===== src/rtl/muldiv_pkg.sv =====
// Shared opcodes, FSM state encoding and constants for the iterative
// multiply/divide unit that owns the HI/LO registers.
package muldiv_pkg;

   localparam int OPC_MULT  = 0;
   localparam int OPC_MULTU = 1;
   localparam int OPC_DIV   = 2;
   localparam int OPC_DIVU  = 3;
   localparam int OPC_MTHI  = 4;
   localparam int OPC_MTLO  = 5;

   // Divide by zero replicates this bit across LO (all ones, MIPS-style).
   localparam logic DIV0_LO_BIT = 1'b1;

   typedef enum logic [1:0] {
      ST_IDLE = 2'd0,
      ST_CALC = 2'd1,
      ST_FIX  = 2'd2,
      ST_DONE = 2'd3
   } muldiv_state_t;

endpackage


===== src/rtl/muldiv_sign_fix.sv =====
// Conditional two's-complement negate of a {HI,LO} pair: either the whole
// double-width product, or HI and LO independently (quotient/remainder).
module muldiv_sign_fix
   import muldiv_pkg::*;
#(
   parameter int NB_BITS = 32
) (
   input  logic [NB_BITS-1:0] hi,
   input  logic [NB_BITS-1:0] lo,
   input  logic               pair_mode,
   input  logic               neg_hi,
   input  logic               neg_lo,
   output logic [NB_BITS-1:0] fixed_hi,
   output logic [NB_BITS-1:0] fixed_lo
);

   localparam int NB_PAIR = 2 * NB_BITS;

   logic [NB_PAIR-1:0] pair_neg;

   assign pair_neg = ~{hi, lo} + NB_PAIR'(1);

   // A product carries across the HI/LO boundary, so it is negated as one value.
   always_comb begin
      fixed_hi = hi;
      fixed_lo = lo;
      if (pair_mode) begin
         if (neg_lo) begin
            {fixed_hi, fixed_lo} = pair_neg;
         end
      end else begin
         if (neg_hi) begin
            fixed_hi = ~hi + NB_BITS'(1);
         end
         if (neg_lo) begin
            fixed_lo = ~lo + NB_BITS'(1);
         end
      end
   end

endmodule


===== src/rtl/alu_muldiv.sv =====
// Iterative MULT/MULTU/DIV/DIVU unit with architectural HI/LO and MTHI/MTLO.
// Optional build macro MULDIV_EARLY_TERM_EN: multiplies stop once the remaining multiplier bits are zero.
module alu_muldiv
   import muldiv_pkg::*;
#(
   parameter int NB_BITS = 32,
   parameter int NB_OPE  = 4
) (
   input  logic               i_clk,
   input  logic               i_rst,
   input  logic               i_start,
   input  logic [NB_OPE-1:0]  i_ope_sel,
   input  logic [NB_BITS-1:0] i_data_a,
   input  logic [NB_BITS-1:0] i_data_b,
   output logic               o_busy,
   output logic               o_done,
   output logic [NB_BITS-1:0] o_hi,
   output logic [NB_BITS-1:0] o_lo
);

   localparam int NB_CNT  = $clog2(NB_BITS) + 1;
   localparam int NB_PAIR = 2 * NB_BITS;

   muldiv_state_t state, next_state;

   logic [NB_CNT-1:0]  cnt;
   logic               is_div;
   logic               div_zero;
   logic               neg_hi;
   logic               neg_lo;
   logic [NB_PAIR-1:0] acc;
   logic [NB_PAIR-1:0] mcand;
   logic [NB_BITS-1:0] mplier;
   logic [NB_BITS-1:0] hi_q;
   logic [NB_BITS-1:0] lo_q;

   logic op_mult, op_multu, op_div, op_divu, op_mthi, op_mtlo;
   logic start_ok, start_iter, signed_op, a_neg, b_neg, b_zero;
   logic [NB_BITS-1:0] mag_a, mag_b;

   logic [NB_PAIR-1:0] mul_next;
   logic [NB_BITS:0]   div_shift;
   logic               div_ge;
   logic [NB_BITS-1:0] div_diff;
   logic [NB_PAIR-1:0] div_next;
   logic               early_exit;
   logic               calc_last;
   logic [NB_BITS-1:0] fix_hi, fix_lo;

   assign op_mult  = (i_ope_sel == NB_OPE'(OPC_MULT));
   assign op_multu = (i_ope_sel == NB_OPE'(OPC_MULTU));
   assign op_div   = (i_ope_sel == NB_OPE'(OPC_DIV));
   assign op_divu  = (i_ope_sel == NB_OPE'(OPC_DIVU));
   assign op_mthi  = (i_ope_sel == NB_OPE'(OPC_MTHI));
   assign op_mtlo  = (i_ope_sel == NB_OPE'(OPC_MTLO));

   // Requests are only heard while not busy; DONE counts as idle for issue.
   assign start_ok   = i_start & ((state == ST_IDLE) | (state == ST_DONE));
   assign start_iter = start_ok & (op_mult | op_multu | op_div | op_divu);

   assign signed_op = op_mult | op_div;
   assign a_neg     = signed_op & i_data_a[NB_BITS-1];
   assign b_neg     = signed_op & i_data_b[NB_BITS-1];
   assign b_zero    = (i_data_b == '0);
   assign mag_a     = a_neg ? (~i_data_a + NB_BITS'(1)) : i_data_a;
   assign mag_b     = b_neg ? (~i_data_b + NB_BITS'(1)) : i_data_b;

   assign mul_next = mplier[0] ? (acc + mcand) : acc;

   // Restoring divide: remainder lives in acc's upper half, quotient shifts into the lower half.
   assign div_shift = {acc[NB_PAIR-1:NB_BITS], acc[NB_BITS-1]};
   assign div_ge    = (div_shift >= {1'b0, mcand[NB_BITS-1:0]});
   assign div_diff  = div_shift[NB_BITS-1:0] - mcand[NB_BITS-1:0];
   assign div_next  = {(div_ge ? div_diff : div_shift[NB_BITS-1:0]),
                       acc[NB_BITS-2:0], div_ge};

`ifdef MULDIV_EARLY_TERM_EN
   assign early_exit = ~is_div & ~(|mplier[NB_BITS-1:1]);
`else
   assign early_exit = 1'b0;
`endif

   assign calc_last = (cnt == NB_CNT'(1)) | early_exit;

   muldiv_sign_fix #(
      .NB_BITS (NB_BITS)
   ) u_sign_fix (
      .hi        (acc[NB_PAIR-1:NB_BITS]),
      .lo        (acc[NB_BITS-1:0]),
      .pair_mode (~is_div),
      .neg_hi    (neg_hi),
      .neg_lo    (neg_lo),
      .fixed_hi  (fix_hi),
      .fixed_lo  (fix_lo)
   );

   // State register.
   always_ff @(posedge i_clk) begin
      if (i_rst) begin
         state <= ST_IDLE;
      end else begin
         state <= next_state;
      end
   end

   // Next-state and status outputs.
   always_comb begin
      next_state = state;
      o_busy     = 1'b0;
      o_done     = 1'b0;
      case (state)
         ST_IDLE: begin
            if (start_iter) begin
               next_state = ST_CALC;
            end
         end
         ST_CALC: begin
            o_busy = 1'b1;
            if (calc_last) begin
               next_state = ST_FIX;
            end
         end
         ST_FIX: begin
            o_busy     = 1'b1;
            next_state = ST_DONE;
         end
         ST_DONE: begin
            o_done     = 1'b1;
            next_state = start_iter ? ST_CALC : ST_IDLE;
         end
         default: next_state = ST_IDLE;
      endcase
   end

   // Operand latching, one iteration per CALC cycle, and HI/LO writes.
   always_ff @(posedge i_clk) begin
      if (i_rst) begin
         cnt      <= '0;
         is_div   <= 1'b0;
         div_zero <= 1'b0;
         neg_hi   <= 1'b0;
         neg_lo   <= 1'b0;
         acc      <= '0;
         mcand    <= '0;
         mplier   <= '0;
         hi_q     <= '0;
         lo_q     <= '0;
      end else begin
         if (start_iter) begin
            cnt    <= NB_CNT'(NB_BITS);
            is_div <= op_div | op_divu;
            if (op_div | op_divu) begin
               acc      <= {{NB_BITS{1'b0}}, mag_a};
               mcand    <= {{NB_BITS{1'b0}}, mag_b};
               mplier   <= '0;
               div_zero <= b_zero;
               neg_hi   <= a_neg;
               neg_lo   <= (a_neg ^ b_neg) & ~b_zero;
            end else begin
               acc      <= '0;
               mcand    <= {{NB_BITS{1'b0}}, mag_a};
               mplier   <= mag_b;
               div_zero <= 1'b0;
               neg_hi   <= a_neg ^ b_neg;
               neg_lo   <= a_neg ^ b_neg;
            end
         end else if (state == ST_CALC) begin
            cnt <= cnt - NB_CNT'(1);
            if (is_div) begin
               acc <= div_next;
            end else begin
               acc    <= mul_next;
               mcand  <= mcand << 1;
               mplier <= mplier >> 1;
            end
         end

         if (state == ST_FIX) begin
            hi_q <= fix_hi;
            lo_q <= div_zero ? {NB_BITS{DIV0_LO_BIT}} : fix_lo;
         end else if (start_ok & op_mthi) begin
            hi_q <= i_data_a;
         end else if (start_ok & op_mtlo) begin
            lo_q <= i_data_a;
         end
      end
   end

   assign o_hi = hi_q;
   assign o_lo = lo_q;

endmodule


===== config.mk =====
export PLATFORM = ihp-sg13g2
export DESIGN_NAME = alu_muldiv
export DESIGN_NICKNAME = d
export VERILOG_FILES = /design/src/rtl/muldiv_pkg.sv /design/src/rtl/muldiv_sign_fix.sv /design/src/rtl/alu_muldiv.sv
export SDC_FILE = /design/constraint.sdc
export NUM_CORES = 1
export LEC_CHECK = 0
export ABC_AREA = 1
export ABC_CLOCK_PERIOD_IN_PS = 4800
export BUFFER_PORTS_ARGS = -buffer_cell sg13g2_buf_1
export CORE_UTILIZATION = 50
export CTS_BUF_LIST = sg13g2_buf_4
export DETAILED_ROUTE_END_ITERATION = 7
export HOLD_SLACK_MARGIN = 0.1
export PLACE_DENSITY = 0.7
export SYNTH_ARGS = -nofsm -noshare
export SYNTH_HDL_FRONTEND = slang
export SYNTH_SLANG_ARGS = --single-unit

===== constraint.sdc =====
create_clock -name i_clk -period 4.8 [get_ports i_clk]
set_input_delay 0.96 -clock i_clk [delete_from_list [all_inputs] [get_ports i_clk]]
set_output_delay 0.96 -clock i_clk [all_outputs]
set_load 0.01 [all_outputs]

==> results of run 1 <==
routing by layer:
layer / up-vias / global-route usage
Metal5: - / 0
Metal4: 38 / 0.0261
Metal3: 1063 / 0.221
Metal1: 10500 / -
Metal2: 9870 / 0.325
per-stage QoR:
step	hold slack, ns	std cells	cell area [um2]	total power, uW	utilization
3_3_place_gp	0.293	3299	37200	6600	0.542
2_1_floorplan	0.278	3198	36500	5760	-
4_1_cts	0.315	3379	38200	7660	0.556
3_5_place_dp	0.302	3299	37200	6670	0.542
6_report	0.314	3379	38200	7740	0.556
5_1_grt	0.331	3379	38200	8210	0.556
flip-flops by register name (all words and copies together), names as in the netlist:
| name | count |
|---|---|
| neg_hi | 1 |
| neg_lo | 1 |
| o_hi | 32 |
| div_zero | 1 |
| acc | 64 |
| cnt | 6 |
| is_div | 1 |
| mcand | 64 |
| mplier | 32 |
| o_lo | 32 |
| state | 2 |
cells in the mapped netlist, types with 7 or more instances:
cell type	count	area [um2]
nand2_1	416	3020
inv_1	387	2110
a21oi_1	368	3340
nor2_1	336	2440
o21ai_1	256	2320
buf_1	237	1720
dfrbpq_1	236	11600
nand3_1	137	1240
a221oi_1	108	1570
xnor2_1	97	1410
a22oi_1	76	824
nand2b_1	64	581
nor2b_1	56	508
nand3b_1	36	457
nor3_1	34	308
xor2_1	28	406
a21o_1	16	203
nand2_2	15	163
nor2_2	15	163
and2_1	10	90.7
nor4_1	10	109
inv_2	7	50.8
layout make-up:
class | count | area [um2] | area share
clock buffers | 57 | 827 | 0.0217
clock inverters | 23 | 149 | 0.00389
inverters | 394 | 2160 | 0.0565
multi-input cells | 2090 | 19300 | 0.505
flip-flops and latches | 236 | 11600 | 0.303
tie cells | 236 | 1710 | 0.0448
repair buffers | 343 | 2490 | 0.0652
where the power goes:
group	total, uW	internal, uW	switching [uW]
clock network	1010	455	552
registers	3600	3240	361
logic	3120	1040	2080
total	7740	4740	2990
how the worst max path moves through the flow:
| stage | to | startpoint | slack, ns | cells past startpoint |
|---|---|---|---|---|
| after floorplan | mcand[30]$_SDFFE_PP0P_ | i_data_a[0] | 0.98 | 35 |
| after global placement | mcand[30]$_SDFFE_PP0P_ | i_data_a[0] | 0.48 | 35 |
| after detailed placement | mcand[30]$_SDFFE_PP0P_ | i_data_a[0] | 0.28 | 35 |
| after CTS | mcand[30]$_SDFFE_PP0P_ | i_data_a[0] | 0.71 | 35 |
| after global routing | mcand[30]$_SDFFE_PP0P_ | i_data_a[0] | 0.33 | 35 |
| final | mcand[30]$_SDFFE_PP0P_ | i_data_a[0] | 0.52 | 35 |
cell usage in the layout (no fill, tap or decap), types with 3 or more instances in the layout:
| master | n |
|---|---|
| buf_4 | 57 |
| xnor2_1 | 97 |
| nor2_2 | 15 |
| a21oi_2 | 3 |
| inv_1 | 401 |
| nor2b_1 | 56 |
| inv_2 | 14 |
| nand3b_1 | 36 |
| nor4_1 | 10 |
| a21oi_1 | 368 |
| and2_1 | 10 |
| dfrbpq_1 | 236 |
| nor3_1 | 34 |
| xor2_1 | 28 |
| nand2_1 | 416 |
| nand2b_1 | 64 |
| nand4_1 | 3 |
| buf_1 | 341 |
| tiehi | 236 |
| a22oi_1 | 76 |
| a21o_1 | 16 |
| nand3_1 | 137 |
| nor2_1 | 336 |
| o21ai_1 | 256 |
| a221oi_1 | 108 |
| nand2_2 | 15 |
cells by family after synthesis:
group	Yosys count
other	1
AO/OA/AOI/OAI	827
buffers and inverters	636
XOR/XNOR	125
AND/OR/NAND/NOR	1138
flip-flops	236
worst max-delay path, delay by kind of cell:
family	cells	cell delay, ns
simple gates	22	2.60
buf+inv	8	0.55
compound gates	4	0.32
xor+xnor	1	0.17
==> results.md, run 1 <==
- Mapped cell area: 34800 um2
- Clock tree buffer depth: 3
- Final Critical Period: 4.28 ns
- CTS sink cnt: 236
- Depth of the worst hold-timing path: 2
- Metal3 Routed Length: 42800 um
- Flop-to-flop setup slack: 0.66 ns
- F_max: 234 MHz
- Die H: 299 um
- Min-Delay Endpoint: mplier[26]$_SDFFE_PP0P_
- Die Area: 89400 um2
- Combinational family with the most area after synthesis: simple AND/OR/NAND/NOR gates
- Clk Latency, worst-skew pair: 0.43 ns
- Drt pass-1 iters: 5
- Hold WC Path Type: reg2reg
- HP Start: mplier[26]$_SDFFE_PP0P_
- Placer's final routability congestion estimate: 0.578
- Nets@finish: 3425
- Post-cts sizing count: 0
- Post-synthesis mux area share: 0
- Detail Placement HPWL: 81700 um
- Fill count: 4189
- Worst-path fanout max: 3
- Synth-to-Final Area Change: 9.69%
- Register area share after synthesis: 0.332
- Final hold vios: 0
- 1st-iter DRT viols: 1752
- Worst R2R End: o_hi[23]$_SDFFE_PP0P_
- Initial antenna violation count: 0
- Clock slew at reported path FFs: 0.05 ns
- Synth Warn #: 1
- Compound-Gate Fraction of Synth Area: 0.238
- Outcome: finished, final reports clean
- Simple-gate share of the synthesized area: 0.264
- Vias in the first global route: 20500
- R2r startpoint: acc[1]$_SDFFE_PP0P_
- Slew Limit Fails: 0
- Number of diodes: 0
- Setup Skew: 0.0339 ns
- CTS H-tree lvls: 3
- Share of cells above drive strength 1: 0.0328
- Num rows: 69
- Least-Margin Pin Slew: 0.652 ns
- Max incr delay on CP: 0.17 ns
- Crit path kind: in2reg
- Vias per cell: 6.36
- WL Metal2: 43600 um
- FF-to-FF path depth: 39
- First-pass GRT wire length: 145000 um
- Seq cells post-synth: 236
- Leakage Power: 2.00 uW
- Global route total overflow: 0
- Post-route setup TNS: 0 ns
- Main synth FF type: dfrbpq_1
- Core area: 68700 um2
- TritonCTS Buffers: 53
- Crit path DAT: 4.58 ns
- Port buffer count: 136
- Unique masters post-synth: 33
- Max-Slew Margin vs Limit: 0.740
- Max-fanout violation count: 0
- # DRC: 0
- Metal4 wire length: 10600 um
- Syn Inst Count: 2963
- Routed vias: 21500
- Worst setup EP type: flop
- I/O pin count: 137
- Largest net degree at the start of global routing: 9
- Period utilisation layout: 0.891
- Syn avg cell area: 11.8 um2
- Top routing layer in use: Metal5
- Required @ worst endpoint: 5.11 ns
- RSZ-0062 raised after global routing: false
- VDD IR-drop max: 5.17 mV
- Max stage delay cell, worst path: nand3_1
- Power Dens Cells: 202 nW/um2
- Clock root buffer: buf_4
- Final setup violation count: 0
- Die Wd: 299 um
- Postcts setup bufs: 0
- XOR/XNOR share of the synthesized area: 0.0521
- Starting Density: 0.507
- Routed wire length: 97400 um
- Routed Antenna Nets: 0
- Tap cells: 0
- Setup slack after layout: 0.523 ns
- Post-place setup slack: 0.281 ns
- Critical path's most frequent cell: nor2_1
- Max-cap viol count: 0
- Post-DR wirelength/cell: 28.8 um
- CTS tree: built
- GRT Overall Usage: 0.140
- Hold_buf cts: 0
- Worst setup SP type: primary input
No activity file was read; power rests on OpenSTA's default activity.
==> inputs of run 2 (changes only) <==
--- a/config.mk
+++ b/config.mk
@@ -13,6 +13,7 @@
 export DETAILED_ROUTE_END_ITERATION = 7
 export HOLD_SLACK_MARGIN = 0.1
 export PLACE_DENSITY = 0.7
+export RECOVER_POWER = 100
 export SYNTH_ARGS = -nofsm -noshare
 export SYNTH_HDL_FRONTEND = slang
 export SYNTH_SLANG_ARGS = --single-unit
==> run 2 against run 1 <==
Effect of this change:
- first-iteration DRC count grew 6.0%
- combinational power is essentially flat
- sequential share of layout area is essentially flat
- clock power is essentially flat
- clock-buffer cell count is the same
- critical endpoint unchanged
- largest power group unchanged
==> results.md, run 2 (same netlist as run 1, synthesis figures left out) <==
- Routed vias: 21500
- Max-Slew Margin vs Limit: 0.750
- Slew Limit Fails: 0
- Postcts setup bufs: 0
- Outcome: finished, final reports clean
- Vias in the first global route: 20500
- Metal4 wire length: 10100 um
- CTS tree: built
- Post-route cell area: 38200 um2
- Post-cts sizing count: 0
- Num rows: 69
- Worst-path fanout max: 3
- Tap cells: 0
- Leakage Power: 2.00 uW
- Crit path kind: in2reg
- Period utilisation layout: 0.893
- Initial antenna violation count: 0
- Required @ worst endpoint: 5.11 ns
- Max-cap viol count: 0
- Starting Density: 0.507
- Nets@finish: 3425
- Post-DR wirelength/cell: 28.8 um
- Post-place setup slack: 0.281 ns
- Port buffer count: 136
- Crit path DAT: 4.59 ns
- Largest net degree at the start of global routing: 9
- TritonCTS Buffers: 53
- CTS sink cnt: 236
- Power Dens Cells: 203 nW/um2
- CTS H-tree lvls: 3
- # DRC: 0
- Vias per cell: 6.35
- Post-route setup TNS: 0 ns
- Worst hold slack: 0.316 ns
- RSZ-0062 raised after global routing: false
- Final setup violation count: 0
- Global route total overflow: 0
- Placed cell area: 37200 um2
- Metal3 Routed Length: 43000 um
- 1st-iter DRT viols: 1857
- Core area: 68700 um2
- Number of diodes: 0
- Setup slack after layout: 0.513 ns
- Die Area: 89400 um2
- Share of cells above drive strength 1: 0.0296
- WL Metal2: 44100 um
- Die Wd: 299 um
- Clk Latency, worst-skew pair: 0.43 ns
- First-pass GRT wire length: 145000 um
- Final hold vios: 0
- Least-Margin Pin Slew: 0.626 ns
- Final Critical Period: 4.29 ns
- Placer's final routability congestion estimate: 0.578
- Clock tree buffer depth: 3
- Max-fanout violation count: 0
- Most frequent cells in the layout: 420 x nand2_1, 403 x inv_1, 368 x a21oi_1
- Max stage delay cell, worst path: nand3b_1
- Worst setup SP type: primary input
- Clock slew at reported path FFs: 0.05 ns
- Critical path's most frequent cell: nor2_1
- Worst setup EP type: flop
- Largest registers: acc x64, mcand x64
- I/O pin count: 137
- Setup Skew: 0.0353 ns
- Fin util: 0.555
- Hold WC Path Type: reg2reg
- Clock root buffer: buf_4
- Hold_buf cts: 0
- VDD IR-drop max: 5.20 mV
- Routed Antenna Nets: 0
- GRT Overall Usage: 0.140
- Routed wire length: 97400 um
- F_max: 233 MHz
- Synth-to-Final Area Change: 9.59%
- Max incr delay on CP: 0.16 ns
- Commonest non-fill, non-tap cell in the layout: nand2_1
- Die H: 299 um
- Detail Placement HPWL: 81700 um
- Drt pass-1 iters: 6
-- run 2: power breakdown --
part           switching, uW  internal [uW]
Sequential               366           3240
Combinational           2080           1030
Clock                    553            455
Total                   3000           4730
-- run 2: metal layers --
metal	track usage	vias to the layer above	part of all wire
Metal5	0	-	0.0017
Metal4	0.0261	18	0.10
Metal3	0.221	1009	0.44
Metal2	0.325	9905	0.45
Metal1	-	10500	-
-- run 2: path summary, 6_finish.rpt --
| path | start | to | slack, ns | cells after the start |
|---|---|---|---|---|
| setup / recovery | i_data_a[0] | mcand[30]$_SDFFE_PP0P_ | 0.51 | 35 |
| hold reg to reg | mplier[11]$_SDFFE_PP0P_ | mplier[11]$_SDFFE_PP0P_ | 0.32 | 2 |
| hold / removal | mplier[11]$_SDFFE_PP0P_ | mplier[11]$_SDFFE_PP0P_ | 0.32 | 2 |
| setup reg to reg | acc[1]$_SDFFE_PP0P_ | o_hi[22]$_SDFFE_PP0P_ | 0.55 | 41 |
-- run 2: worst max-delay path: cells and delay by family --
family / cells / cell delay (ns)
and+or+nand+nor: 22 / 2.59
xor gates and xnor gates: 1 / 0.16
AOI/OAI and AO/OA: 4 / 0.31
buffers and inverters: 8 / 0.58
-- run 2: final cells by class --
class / instances / area [um2]
multi-input combinational: 2090 / 19300
timing repair buffer: 343 / 2490
clock buffer: 57 / 827
sequential: 236 / 11600
inverter: 394 / 2150
clock inverter: 23 / 149
fill: 4195 / 30600
tie: 236 / 1710
-- run 2: metrics by stage --
step	power, uW	instances
after floorplan	5760	3198
after global placement	6600	3299
after detailed placement	6670	3299
after CTS	7660	3379
after global routing	8200	3379
final	7730	3379
